===== src/rtl/quadrado_movimento_frame.sv =====
// quadrado_movimento_frame: frame-synchronous bouncing square position/size controller
module quadrado_movimento_frame #(
  parameter int H_ACTIVE = 640,
  parameter int V_ACTIVE = 480
) (
  input  logic       clk,
  input  logic       rst,
  input  logic [9:0] x,
  input  logic [9:0] y,
  input  logic       enable,
  input  logic [1:0] sw_vel,
  input  logic [1:0] sw_tam,
  output logic [9:0] sq_x,
  output logic [9:0] sq_y,
  output logic [9:0] sq_size,
  output logic       frame_tick,
  output logic       colisao,
  output logic       canto
);
  typedef enum logic {NEG, POS} dir_t;
  localparam logic [10:0] HA = 11'(H_ACTIVE);
  localparam logic [10:0] VA = 11'(V_ACTIVE);
  dir_t dir_x, dir_y, dir_x_d, dir_y_d;
  logic [1:0] vel_s1, vel_s2, tam_s1, tam_s2;
  logic [9:0] sz, nx, ny;
  logic [10:0] s, v, lim_x, lim_y, px, py;
  logic mv, bx, by;
  always_comb begin
    sz = 10'd16 << tam_s2;
    s = {1'b0, sz};
    v = vel_s2 == 2'b11 ? 11'd4 : {9'd0, vel_s2};
    lim_x = HA - s;
    lim_y = VA - s;
    px = {1'b0, sq_x} > lim_x ? lim_x : {1'b0, sq_x};
    py = {1'b0, sq_y} > lim_y ? lim_y : {1'b0, sq_y};
    mv = frame_tick && enable && vel_s2 != 2'b00;
    bx = mv && (dir_x == POS ? px + v + s >= HA : px <= v);
    by = mv && (dir_y == POS ? py + v + s >= VA : py <= v);
    nx = !mv ? px[9:0] : bx ? (dir_x == POS ? lim_x[9:0] : 10'd0)
       : 10'(dir_x == POS ? px + v : px - v);
    ny = !mv ? py[9:0] : by ? (dir_y == POS ? lim_y[9:0] : 10'd0)
       : 10'(dir_y == POS ? py + v : py - v);
    dir_x_d = bx ? (dir_x == POS ? NEG : POS) : dir_x;
    dir_y_d = by ? (dir_y == POS ? NEG : POS) : dir_y;
  end
  always_ff @(posedge clk) begin
    if (rst) begin
      dir_x <= POS;
      dir_y <= POS;
    end else begin
      dir_x <= dir_x_d;
      dir_y <= dir_y_d;
    end
  end
  always_ff @(posedge clk) begin
    if (rst) begin
      vel_s1 <= '0;
      vel_s2 <= '0;
      tam_s1 <= '0;
      tam_s2 <= '0;
      sq_x <= 10'd312;
      sq_y <= 10'd232;
      sq_size <= 10'd16;
      frame_tick <= 1'b0;
      colisao <= 1'b0;
      canto <= 1'b0;
    end else begin
      vel_s1 <= sw_vel;
      vel_s2 <= vel_s1;
      tam_s1 <= sw_tam;
      tam_s2 <= tam_s1;
      frame_tick <= x == 10'd0 && y == 10'(V_ACTIVE);
      colisao <= bx || by;
      canto <= bx && by;
      if (frame_tick) begin
        sq_size <= sz;
        sq_x <= nx;
        sq_y <= ny;
      end
    end
  end
endmodule


===== config.mk =====
export PLATFORM = asap7
export DESIGN_NAME = quadrado_movimento_frame
export DESIGN_NICKNAME = d
export VERILOG_FILES = /design/src/rtl/quadrado_movimento_frame.sv
export SDC_FILE = /design/constraint.sdc
export NUM_CORES = 1
export LEC_CHECK = 0
export BUFFER_PORTS_ARGS = -buffer_cell BUFx2_ASAP7_75t_R
export CAP_MARGIN = 20
export CORE_ASPECT_RATIO = 1.1
export CORE_MARGIN = 2
export CORE_UTILIZATION = 55
export CORNER = BC
export DETAILED_ROUTE_END_ITERATION = 7
export PLACE_DENSITY = 0.79
export SYNTH_ARGS = -nofsm -noshare
export SYNTH_HDL_FRONTEND = slang
export SYNTH_SLANG_ARGS = --single-unit

===== constraint.sdc =====
# times in ps, capacitances in fF
create_clock -name clk -period 361 [get_ports clk]
set_input_delay 72.2 -clock clk [delete_from_list [all_inputs] [get_ports clk]]
set_output_delay 72.2 -clock clk [all_outputs]
set_load 2 [all_outputs]

-- Yosys cells after proc, flatten, opt, wreduce, memory -nomap -nowiden
Cells that the tools add are included.
- register bits after elaboration: 43
- word-level logic and storage cells: 53
- output and inout bits: 33
- equal/unequal tests: 2
- reduce and logical (&&, ||, !) cells: 9
- $lt $le $gt $ge: 6
- shifts and indexed selects: 1
- add/sub/neg operators: 8
- mux-type cells: 15
- operator list (kind ; count):
    $mux W10 ; 8
    $add A11 B10 Y11 ; 2
    $add A11 B3 Y11 ; 2
    $gt A10 B11 Y1 ; 2
    $le A11 B3 Y1 ; 2
    $mux W11 ; 2
    $sub A10 B3 Y10 ; 2
    $ge A11 B10 Y1 const B ; 1
    $ge A11 B9 Y1 const B ; 1
    $sub A10 B10 Y11 const A ; 1
    $sub A9 B10 Y11 const A ; 1
    $eq A10 B9 Y1 const B ; 1
    $logic_not A10 Y1 ; 1
    $shl A5 B2 Y10 const A ; 1
    $logic_and A1 B1 Y1 ; 6
    $mux W1 ; 4
    $mux W3 ; 1
    $eq A2 B2 Y1 const B ; 1
    $reduce_bool A2 Y1 ; 1
    $logic_or A1 B1 Y1 ; 1

-- Longest topological paths before layout
Gate-level depths: netlist of run 1.
- word-level depth: 11
- mapped depth: 13
- depth with buffers taken out: 11

-- Worst setup path after synthesis of run 1
OpenSTA, ideal clock, no wires.
- path kind: register -> register
- start: reg tam_s2[0]
- end: reg sq_y[0]
- period minus slack after synthesis: 326.4 ps
- arrival time: 316.3 ps
- cell stages (with the launch flop): 14
- setup slack: 34.6 ps
- cell sequence: DFFHQNx1 > BUFx6f > INVx1 > OR4x1 > OA211x2 > OA21x2 > BUFx6f > AO211x2 > OR3x1 > AO221x1 > AO21x1 > OA31x2 > AO221x1 > OA211x2
- word-level cells in the longest chain between the ends: 11
- elaborated cells between the ends (all ways): 15
- RTL lines (item ; RTL line ; text):
    start: declaration ; 24 ; logic [1:0] vel_s1, vel_s2, tam_s1, tam_s2;
    start signal: assignment ; 71 ; tam_s2 <= tam_s1;
    $shl A5 B2 Y10 * ; 29 ; sz = 10'd16 << tam_s2;
    $sub A9 B10 Y11 ; 33 ; lim_y = VA - s;
    $gt A10 B11 Y1 ; 35 ; py = {1'b0, sq_y} > lim_y ? lim_y : {1'b0, sq_y};
    $mux W11 ; 35 ;
    $add A11 B3 Y11 ; 42 ; : 10'(dir_y == POS ? py + v : py - v);
    $add A11 B10 Y11 ; 38 ; by = mv && (dir_y == POS ? py + v + s >= VA : py <= v);
    $ge A11 B9 Y1 ; 38 ;
    $mux W1 ; 38 ;
    $logic_and A1 B1 Y1 ; 38 ;
    $mux W10 ; 41 ; ny = !mv ? py[9:0] : by ? (dir_y == POS ? lim_y[9:0] : 10'd0)
    $mux W10 * ; 41 ;
    end signal: assignment ; 78 ; sq_y <= ny;
    end: declaration ; 14 ; output logic [9:0] sq_y,
Every way passes the cells marked *; elsewhere a longest branch is shown, timed or not.
A chain may end at the register's enable or synchronous reset.

-- Final worst setup path of run 1
Same ends and word-level chain as after synthesis.

==> results of run 1 <==
-- worst paths after layout --
| check | to | slack [ps] | depth (start not counted) |
|---|---|---|---|
| hold reg to reg | vel_s2[0] | 34 | 1 |
| setup reg to reg | sq_y[0] | 10 | 12 |
| hold / removal | vel_s2[0] | 34 | 1 |
| setup / recovery | sq_y[0] | 10 | 12 |
-- where the power goes --
| part | switching, mW | total (mW) | internal, mW |
|---|---|---|---|
| registers | 0.00628 | 0.161 | 0.154 |
| clock network | 0.0572 | 0.133 | 0.0758 |
| logic | 0.0287 | 0.0557 | 0.0269 |
| total | 0.0922 | 0.349 | 0.257 |
-- critical path: cells and delay by family (launching register included) --
kind | cells | cell delay [ps]
AO/OA/AOI/OAI | 7 | 178
buffers and inverters | 1 | 19
flip-flops | 1 | 42
AND/OR/NAND/NOR | 4 | 100
-- metal layers --
metal  vias up  track usage (%)  part of all wire (%)
M1        1685                -                     -
M6           0           0.0960                 0.078
M3         370             17.9                    51
M7           -           0.0308                     0
M5           2             2.55                   5.3
M4          68             2.14                    11
M2        2355             16.4                    32
-- layout by cell type (no fill, tap or decap), types with 7 or more instances in the layout --
cell type | synthesis | routed
NAND2x1 | 24 | 23
BUFx3 | 6 | 21
OAI21x1 | 13 | 13
AO21x1 | 46 | 46
AND3x1 | 23 | 23
OR4x1 | 12 | 12
XNOR2x2 | 19 | 19
OA21x2 | 20 | 20
AOI21x1 | 8 | 8
DFFHQNx1 | 36 | 36
OR3x1 | 24 | 24
INVx1 | 37 | 37
AO221x1 | 9 | 9
TIELOx1 | 1 | 7
BUFx2 | 23 | 57
OA211x2 | 18 | 18
AND2x2 | 35 | 35
NOR2x1 | 15 | 15
-- repair_timing --
action	4_1_cts	5_1_grt
setup buffers	0	0
resized for setup	0	1
hold endpoints to repair	0	0
endpoints found under the setup margin	0	1
-- logic make-up (layout without fill, tap and decap cells) --
kind of cell	after synthesis	in the layout
other	1	7
buffers and inverters	82	123
adders and majority gates	1	1
and+or+nand+nor	164	164
DFF	36	36
AOI/OAI and AO/OA	144	144
xor gates and xnor gates	22	22
-- cell type report --
type | instances | area (um2) | area share (%)
Sequential cell | 36 | 10.5 | 18.2
Inverter | 40 | 1.79 | 3.11
Tie cell | 7 | 0.306 | 0.531
Clock inverter | 1 | 0.0729 | 0.126
Clock buffer | 7 | 1.04 | 1.79
Multi-Input combinational cell | 331 | 35.9 | 62.2
Tap cell | 74 | 2.16 | 3.74
Timing Repair Buffer | 75 | 5.92 | 10.3
-- synth_stat cells (all sizes together) --
master and instances:
AND4 7, INV 40, OAI22 2, AOI221 2, AO21 47, OR2 9, AND5 4, NAND3 1
AO32 5, XNOR2 21, OR5 5, XOR2 1, AO22 6, OR3 25, OR4 13, OA31 2
AOI211 4, OA22 3, MAJ 1, AND3 23, NOR2 16, BUF 42, DFFHQN 36, AND2 35
AO221 10, NAND2 24, TIELO 1, AO31 2, AOI21 8, NOR3 2, OA211 18, OAI21 13
AO211 2, OA21 20
-- per-stage QoR --
| step | hold slack (ps) | setup slack, ps | power, mW |
|---|---|---|---|
| 2_1_floorplan | 32.8 | 34.6 | 0.213 |
| 3_3_place_gp | 33.3 | 17.5 | 0.222 |
| 3_5_place_dp | 33.5 | 11.8 | 0.222 |
| 4_1_cts | 34.7 | 14.4 | 0.350 |
| 5_1_grt | 36.0 | 3.17 | 0.357 |
| 6_report | 34.3 | 10.3 | 0.349 |
-- flip-flops by register name (all words and copies together) (netlist names) --
| register | count |
|---|---|
| sq_x | 10 |
| sq_y | 9 |
| sq_size | 4 |
| tam_s1 | 2 |
| tam_s2 | 2 |
| vel_s1 | 2 |
| vel_s2 | 2 |
| canto | 1 |
| colisao | 1 |
| dir_x | 1 |
| dir_y | 1 |
| frame_tick | 1 |
==> impl_metrics.env, run 1 <==
export IMPL_status="completed"
export IMPL_route_detailed_drc=0
export IMPL_fill_cells=504
export IMPL_period_needed_ps=351
export IMPL_clkLatencyLatePin_ps=40
export IMPL_critPathKind="flop to flop"
export IMPL_synthAdderAreaFrac_pct=0.251
export IMPL_ys_types=50
export IMPL_ys_warn_count=1
export IMPL_setup_violations_final=0
export IMPL_synth_compound_gate_area_share_pct=32.1
export IMPL_r2r_start="tam_s2[0]"
export IMPL_rows=37
export IMPL_synth_top_area_share_pct=20.1
export IMPL_routed_via_count=4480
export IMPL_start_util_pct=56.6
export IMPL_start_kind="flop"
export IMPL_core_area_um2=92.2
export IMPL_yosysSeqAreaShare_pct=20.1
export IMPL_cts_tree="done"
export IMPL_ctsLongestPathBuffers=2
export IMPL_grt_max_degree=31
export IMPL_antennaDiodeCount=0
export IMPL_final_setup_skew_ps=3.65
export IMPL_grt_total_usage_pct=8.10
export IMPL_slew_violations=0
export IMPL_drive_gt1_share_pct=41.4
export IMPL_numCtsBuffers=5
export IMPL_critPathMaxFanout=20
export IMPL_fin_tns_setup_ps=0
export IMPL_drt_iter0_markers=205
export IMPL_hold_viol=0
export IMPL_yosys_area_top_type="DFFHQNx1"
export IMPL_synth_area_um2=52.2
export IMPL_clkTransAtPathRegs_ps=29
export IMPL_m3RoutedLength_um=660
export IMPL_synthXorXnorAreaFrac_pct=6.81
export IMPL_worstMarginPinSlew_ps=87.9
export IMPL_setup_worst_path_end_class="flop"
export IMPL_layout_nets=523
export IMPL_hold_path_class="flop to flop"
export IMPL_die_h_um=14.2
export IMPL_slew_limit_headroom_pct=72.5
export IMPL_stdcell_area_um2=57.7
export IMPL_hold_start="vel_s1[0]"
export IMPL_finalNonFillerCells=571
export IMPL_fmax_mhz=2850
export IMPL_fin_util_pct=62.5
export IMPL_cts_root_buffer="BUFx2"
export IMPL_detail_route_antenna_nets=0
export IMPL_dpl_hpwl_um=963
export IMPL_yosys_top_cells_area="DFFHQNx1, AO21x1, AND2x2"
export IMPL_fin_crit_sh_pct=97.1
export IMPL_powerDensity_mw_per_mm2=6060
export IMPL_grt_pass1_vias=4060
export IMPL_syn_avg_cell_area_um2=0.116
export IMPL_cts_sinks=36
export IMPL_path_cells="BUFx6f -> OR4x1 -> AOI221x1 -> OR3x1 -> OR2x2 -> AO211x2 -> OR3x1 -> AO221x1 -> AO21x1 -> OA31x2 -> AO221x1 -> OA211x2"
export IMPL_ys_ff_latch=36
export IMPL_wl_m2_um=416
export IMPL_die_area_um2=189
export IMPL_cpPeakStageDelay_ps=42
export IMPL_avgRoutedWirePerCell_um=2.25
export IMPL_grt_pass1_wl_mm=2.03
export IMPL_die_w_um=13.3
export IMPL_syn_to_final_growth_pct=10.4
export IMPL_cp_arrival_ps=390
export IMPL_cts_max_level=2
export IMPL_drt_wl_total_mm=1.28
export IMPL_drv_cap=0
export IMPL_vdd_drop_max_mv=2.18
export IMPL_placed_area_um2=56.5
export IMPL_startpoint="tam_s2[0]"
export IMPL_first_pass_iters=4
export IMPL_hold_buffers=0
export IMPL_synth_comb_area_leader="compound AO/OA/AOI/OAI gates"
export IMPL_via_per_inst=7.85
export IMPL_postSynthCellCount=450
export IMPL_io_buffers=52
export IMPL_wl_m4_um=136
export IMPL_synthSimpleGateAreaFrac_pct=29.5
export IMPL_cpMaxStageDelayCell="DFFHQNx1"
export IMPL_p_leak_nw=42.5
export IMPL_grt_overflow=0
export IMPL_worstPathRequired_ps=401
export IMPL_gp_congestion=0.597
export IMPL_pin_count=60
export IMPL_rsz0062_at_grt="false"
export IMPL_dp_cells=563
No activity file was read; power rests on OpenSTA's default activity.
==> run 2: changes to the inputs <==
--- a/config.mk
+++ b/config.mk
@@ -6,4 +6,5 @@
 export NUM_CORES = 1
 export LEC_CHECK = 0
+export ABC_AREA = 1
 export BUFFER_PORTS_ARGS = -buffer_cell BUFx2_ASAP7_75t_R
 export CAP_MARGIN = 20
@@ -13,5 +14,5 @@
 export CORNER = BC
 export DETAILED_ROUTE_END_ITERATION = 7
-export PLACE_DENSITY = 0.79
+export PLACE_DENSITY = 0.78
 export SYNTH_ARGS = -nofsm -noshare
 export SYNTH_HDL_FRONTEND = slang
==> constraint.sdc (replaced) <==
# times in ps, capacitances in fF
create_clock -name clk -period 361 [get_ports clk]
set_input_delay 36.1 -clock clk [delete_from_list [all_inputs] [get_ports clk]]
set_output_delay 36.1 -clock clk [all_outputs]
set_load 2 [all_outputs]
==> impl_metrics.env, run 2 <==
export IMPL_ctsLongestPathBuffers=2
export IMPL_pin_count=60
export IMPL_gp_congestion=0.600
export IMPL_drive_gt1_share_pct=40.9
export IMPL_critPathKind="flop to flop"
export IMPL_synthSimpleGateAreaFrac_pct=35.0
export IMPL_rows=39
export IMPL_fmax_mhz=2680
export IMPL_avgRoutedWirePerCell_um=1.96
export IMPL_path_buf_inv=6
export IMPL_drv_cap=0
export IMPL_status="finished, violations left"
export IMPL_cp_arrival_ps=404
export IMPL_wl_m2_um=492
export IMPL_regArea_um2=10.5
export IMPL_fill_cells=503
export IMPL_dpl_hpwl_mm=1.21
export IMPL_m3RoutedLength_um=835
export IMPL_start_util_pct=57.4
export IMPL_yosys_top_cells_area="DFFHQNx1, NOR2x1, NAND2x1"
export IMPL_routed_via_count=5125
export IMPL_crit_family="simple AND/OR/NAND/NOR gates"
export IMPL_postSynthCellCount=543
export IMPL_drt_wl_total_mm=1.51
export IMPL_layout_nets=720
export IMPL_grt_max_degree=29
export IMPL_grt_overflow=0
export IMPL_synth_comb_area_leader="simple AND/OR/NAND/NOR gates"
export IMPL_slew_limit_headroom_pct=53.1
export IMPL_hold_viol=0
export IMPL_wl_m4_um=124
export IMPL_syn_to_final_growth_pct=27.7
export IMPL_synth_top_area_share_pct=17.8
export IMPL_cts_sinks=36
export IMPL_synth_compound_gate_area_share_pct=31.3
export IMPL_core_area_um2=103
export IMPL_first_pass_iters=4
export IMPL_synth_most_common_cell="INVx1"
export IMPL_syn_avg_cell_area_um2=0.109
export IMPL_synthAdderAreaFrac_pct=0.222
export IMPL_power_uw=352
export IMPL_ys_ff_latch=36
export IMPL_cts_tree="done"
export IMPL_ys_warn_count=1
export IMPL_path_cells="BUFx6f -> NOR2x2 -> NAND2x2 -> OAI21x1 -> INVx2 -> AOI21x1 -> AOI21x1 -> BUFx3 -> INVx1 -> NAND2x1 -> NAND2x1 -> NAND2x1 -> MAJx2 -> NOR2x1 -> NAND3x1 -> AOI21x1 -> INVx1 -> OAI21x1 -> NAND2x2 -> BUFx3 -> NAND2x1 -> AOI21x1"
export IMPL_grt_total_usage_pct=8.72
export IMPL_setup_worst_path_end_class="flop"
export IMPL_multi_input_area_um2=42.7
export IMPL_io_buffers=52
export IMPL_largest_reg_flops=10
export IMPL_powerDensity_mw_per_mm2=4670
export IMPL_cts_root_buffer="BUFx2"
export IMPL_yosysSeqAreaShare_pct=17.8
export IMPL_detail_route_antenna_nets=0
export IMPL_via_per_inst=6.64
export IMPL_antennaDiodeCount=0
export IMPL_route_detailed_drc=0
export IMPL_worstPathRequired_ps=391
export IMPL_grt_pass1_vias=4838
export IMPL_vdd_drop_max_mv=2.80
export IMPL_worstMarginPinSlew_ps=150
export IMPL_cpMaxStageDelayCell="DFFHQNx2"
export IMPL_cts_max_level=2
export IMPL_synthXorXnorAreaFrac_pct=4.94
export IMPL_fin_util_pct=73.2
export IMPL_period_needed_ps=374
export IMPL_rsz0062_at_grt="true"
export IMPL_die_w_um=13.9
export IMPL_synth_async_reset_ratio_pct=0
export IMPL_synth_common_cells="INVx1, NOR2x1, NAND2x1"
export IMPL_p_leak_nw=61.0
export IMPL_top_register="sq_x"
export IMPL_setup_violations_final=15
export IMPL_violations="negative setup slack"
export IMPL_drt_iter0_markers=66
export IMPL_synth_area_um2=59.0
export IMPL_grt_pass1_wl_mm=2.39
export IMPL_start_kind="flop"
export IMPL_yosys_area_top_type="DFFHQNx1"
export IMPL_clkTransAtPathRegs_ps=30
export IMPL_fin_ws_ps=-12.8
export IMPL_fin_crit_sh_pct=104
export IMPL_die_h_um=14.9
export IMPL_most_common_layout_cells="BUFx3, INVx1, NOR2x1"
export IMPL_final_setup_skew_ps=3.41
export IMPL_critPathMaxFanout=6
export IMPL_numCtsBuffers=5
export IMPL_clkLatencyLatePin_ps=41
export IMPL_cpPeakStageDelay_ps=55
export IMPL_ys_types=39
export IMPL_dp_slack_ps=-10.2
export IMPL_ys_flop_type="DFFHQNx1"
export IMPL_die_area_um2=206
export IMPL_hold_path_class="input pin to flop"
export IMPL_final_common_cell="BUFx3"
export IMPL_slew_violations=0
export IMPL_layout_top_registers="sq_x: 10 flops, sq_y: 9 flops, sq_size: 4 flops"
-- run 2: changes by cell type in the layout (fill, tap and decap cells not counted), moves of 13 or more --
| cell | before | now |
|---|---|---|
| NOR2x1 | 15 | 63 |
| NAND2x2 | 1 | 20 |
| XNOR2x2 | 19 | 1 |
| OA211x2 | 18 | 2 |
| OAI21x1 | 13 | 47 |
| NAND2x1 | 23 | 58 |
| BUFx3 | 21 | 100 |
| NAND3x1 | 1 | 14 |
| OR3x1 | 24 | 0 |
| XOR2x2 | 1 | 15 |
| INVx1 | 37 | 71 |
| AND2x2 | 35 | 16 |
| AOI21x1 | 8 | 42 |
-- run 2: cell families (layout without fill, tap and decap cells) --
logic type / after synthesis / in the layout
simple gates: 206 / 206
fa+ha+maj: 1 / 1
flops: 36 / 36
other cells: 1 / 7
buf+inv: 111 / 256
xor+xnor: 18 / 18
compound gates: 170 / 170
-- run 2: per-layer routing --
| layer | up-vias | global-route usage, % | share of wire, % |
|---|---|---|---|
| M7 | - | 0 | 0 |
| M6 | 0 | 0 | 0 |
| M5 | 0 | 2.45 | 3.8 |
| M4 | 51 | 1.41 | 8.2 |
| M3 | 278 | 20.5 | 55 |
| M2 | 2759 | 17.1 | 33 |
| M1 | 2037 | - | - |
-- run 2: power breakdown --
| group | internal, mW | switching [mW] | leakage [nW] |
|---|---|---|---|
| logic | 0.0186 | 0.0232 | 54.3 |
| clock network | 0.0990 | 0.0594 | 1.22 |
| registers | 0.150 | 0.00134 | 5.50 |
-- run 2: final cells by class --
cell class                      instances  area share [%]
Tie cell                                7           0.406
Timing Repair Buffer                  163            18.7
Tap cell                               78            3.02
Clock buffer                            8            1.80
Sequential cell                        36            13.9
Inverter                               85            5.42
Multi-Input combinational cell        395            56.7
-- run 2: path summary, 6_finish.rpt --
kind	from	slack [ps]	endpoint	depth (start not counted)
setup / recovery	tam_s2[1]	-13	sq_y[1]	22
hold / removal	sw_tam[1]	3	tam_s1[1]	2
hold reg to reg	vel_s1[0]	32	vel_s2[0]	1
setup reg to reg	tam_s2[1]	-13	sq_y[1]	22
-- run 2: repair_timing --
action,4_1_cts,5_1_grt
setup endpoints to repair,15,23
gates resized for setup,13,7
setup buffers,10,8
hold buffers,0,0
pin swaps,17,17
-- run 2: per-stage QoR --
step	setup TNS [ps]	cells	hold slack, ps	area, um2
after floorplan	-145	549	32.8	59.5
after global placement	-11.4	747	32.9	71.7
after detailed placement	-70.3	747	33.3	71.7
after CTS	-38.8	764	3.07	74.4
after global routing	-311	772	1.95	75.4
final	-94.3	772	3.34	75.4
==> run 3: changes to the inputs <==
- ABC_AREA: 1 -> not set
- CORE_UTILIZATION: 55 -> 30
- CTS_CLUSTER_SIZE: not set -> 24
- PLACE_DENSITY: 0.78 -> not set
==> impl_metrics.env, run 3 (same netlist as run 1, synthesis figures left out) <==
export IMPL_grt_max_degree=31
export IMPL_status="completed"
export IMPL_cts_tree="done"
export IMPL_reg2reg_to="sq_y[0]"
export IMPL_path_cells="BUFx3 -> INVx2 -> OR4x1 -> OA211x2 -> OAI21x1 -> AND2x2 -> XNOR2x2 -> OR4x1 -> AO21x2 -> OA31x2 -> AO221x1 -> OA211x2"
export IMPL_p_leak_nw=43.0
export IMPL_slew_limit_headroom_pct=70.9
export IMPL_regArea_um2=10.5
export IMPL_setup_violations_final=0
export IMPL_top_register="sq_x"
export IMPL_largest_reg_flops=10
export IMPL_cts_max_level=2
export IMPL_grt_pass1_wl_mm=2.14
export IMPL_multi_input_area_um2=35.8
export IMPL_gp_congestion=0.589
export IMPL_hold_buffers=0
export IMPL_clkTransAtPathRegs_ps=18
export IMPL_avgRoutedWirePerCell_um=2.30
export IMPL_cpPeakStageDelay_ps=53
export IMPL_core_area_um2=169
export IMPL_layout_nets=528
export IMPL_rsz0062_at_grt="false"
export IMPL_start_util_pct=30.9
export IMPL_finalNonFillerCells=602
export IMPL_dp_cells=592
export IMPL_route_detailed_drc=0
export IMPL_hold_path_class="input pin to flop"
export IMPL_die_area_um2=296
export IMPL_io_buffers=52
export IMPL_drt_wl_total_mm=1.39
export IMPL_grt_total_usage_pct=5.48
export IMPL_fill_cells=847
export IMPL_r2r_cells=12
export IMPL_cpMaxStageDelayCell="DFFHQNx2"
export IMPL_rows=50
export IMPL_layout_top_registers="sq_x: 10 flops, sq_y: 9 flops, sq_size: 4 flops"
export IMPL_critPathMaxFanout=7
export IMPL_drt_iter0_markers=141
export IMPL_detail_route_antenna_nets=0
export IMPL_fmax_mhz=2850
export IMPL_routed_via_count=4416
export IMPL_worstMarginPinSlew_ps=93.1
export IMPL_final_common_cell="BUFx2"
export IMPL_drive_gt1_share_pct=42.0
export IMPL_critPathKind="flop to flop"
export IMPL_r2r_slack_ps=10
export IMPL_placed_area_um2=57.5
export IMPL_antennaDiodeCount=0
export IMPL_pin_count=60
export IMPL_final_setup_skew_ps=2.63
export IMPL_min_delay_worst_endpoint="vel_s1[1]"
export IMPL_stdcell_area_um2=58.6
export IMPL_slew_violations=0
export IMPL_die_w_um=16.6
export IMPL_vdd_drop_max_mv=1.45
export IMPL_cp_arrival_ps=393
export IMPL_setup_worst_path_end_class="flop"
export IMPL_dpl_hpwl_mm=1.06
export IMPL_worstPathRequired_ps=403
export IMPL_cts_sinks=36
export IMPL_syn_to_final_growth_pct=12.2
export IMPL_clkLatencyLatePin_ps=43
export IMPL_cts_root_buffer="BUFx4"
export IMPL_hold_start="sw_vel[1]"
export IMPL_drv_cap=0
export IMPL_most_common_layout_cells="BUFx2, AO21x1, INVx1"
export IMPL_r2r_start="sq_y[6]"
export IMPL_grt_pass1_vias=4033
export IMPL_hold_viol=0
export IMPL_first_pass_iters=4
export IMPL_power_uw=330
export IMPL_numCtsBuffers=5
export IMPL_fin_tns_setup_ps=0
export IMPL_grt_overflow=0
export IMPL_holdPathStages=2
export IMPL_powerDensity_mw_per_mm2=5640
export IMPL_start_kind="flop"
export IMPL_fin_crit_sh_pct=97.1
export IMPL_via_per_inst=7.34
export IMPL_die_h_um=17.8
export IMPL_period_needed_ps=351
export IMPL_hold_slack_ps=3.57
export IMPL_ctsLongestPathBuffers=2
==> run 3: cell count changes in the layout (fill, tap and decap cells not counted), sizes merged, moves of 20 or more <==
| cell | delta |
|---|---|
| INV | -44 |
| OAI21 | -34 |
| AOI21 | -34 |
| NOR2 | -53 |
| BUF | -84 |
| XNOR2 | +20 |
| NAND2 | -54 |
| OR3 | +25 |
==> run 3: repair_timing <==
action,CTS,global route
resized for setup,0,1
setup buffers,0,2
setup endpoints to repair,0,2
==> run 3: report_power, final <==
group | switching [mW] | internal [mW] | leakage, nW | total [mW]
sequential | 0.00602 | 0.155 | 5.46 | 0.161
combinational | 0.0292 | 0.0269 | 36.8 | 0.0562
clock | 0.0567 | 0.0568 | 0.701 | 0.114
==> run 3: final cells by class <==
| class | instances | area share [%] |
|---|---|---|
| clock buffer | 7 | 1.39 |
| clock inverter | 1 | 0.124 |
| inverter | 40 | 3.06 |
| multi-input combinational | 331 | 61.1 |
| sequential | 36 | 17.9 |
| tap | 100 | 4.98 |
| tie | 7 | 0.522 |
| timing repair buffer | 80 | 10.8 |
==> run 3: worst max path at each step <==
stage               from  endpoint  slack [ps]  cells past startpoint
2_1_floorplan  tam_s2[0]   sq_y[0]          35                     13
3_3_place_gp     sq_y[6]   sq_y[0]           7                     12
3_5_place_dp     sq_y[6]   sq_y[0]           6                     12
4_1_cts        tam_s2[0]     dir_x           8                     12
5_1_grt          sq_y[6]   sq_y[0]           4                     12
6_report         sq_y[6]   sq_y[0]          10                     12
==> run 3: per-stage QoR <==
step | util, % | setup slack [ps]
after floorplan | - | 34.6
after global placement | 34.0 | 6.70
after detailed placement | 34.0 | 6.43
after CTS | 34.5 | 7.50
after global routing | 34.7 | 4.33
final | 34.7 | 10.3
==> run 3: layer usage <==
metal / vias up / part of all wire [%] / wire (um) / track usage (%)
M1: 1694 / - / - / -
M2: 2395 / 38 / 525 / 12.0
M3: 280 / 50 / 688 / 11.5
M4: 47 / 8.9 / 123 / 1.56
M5: 0 / 3.5 / 48 / 1.38
M6: 0 / 0 / 0 / 0
M7: - / 0 / 0 / 0
==> run 3: critical path: cells and delay by family (launching register included) <==
family,cells,cell delay (ps)
AOI/OAI and AO/OA,6,156
xor gates and xnor gates,1,27
buffers and inverters,2,31
DFF,1,53
and+or+nand+nor,3,76
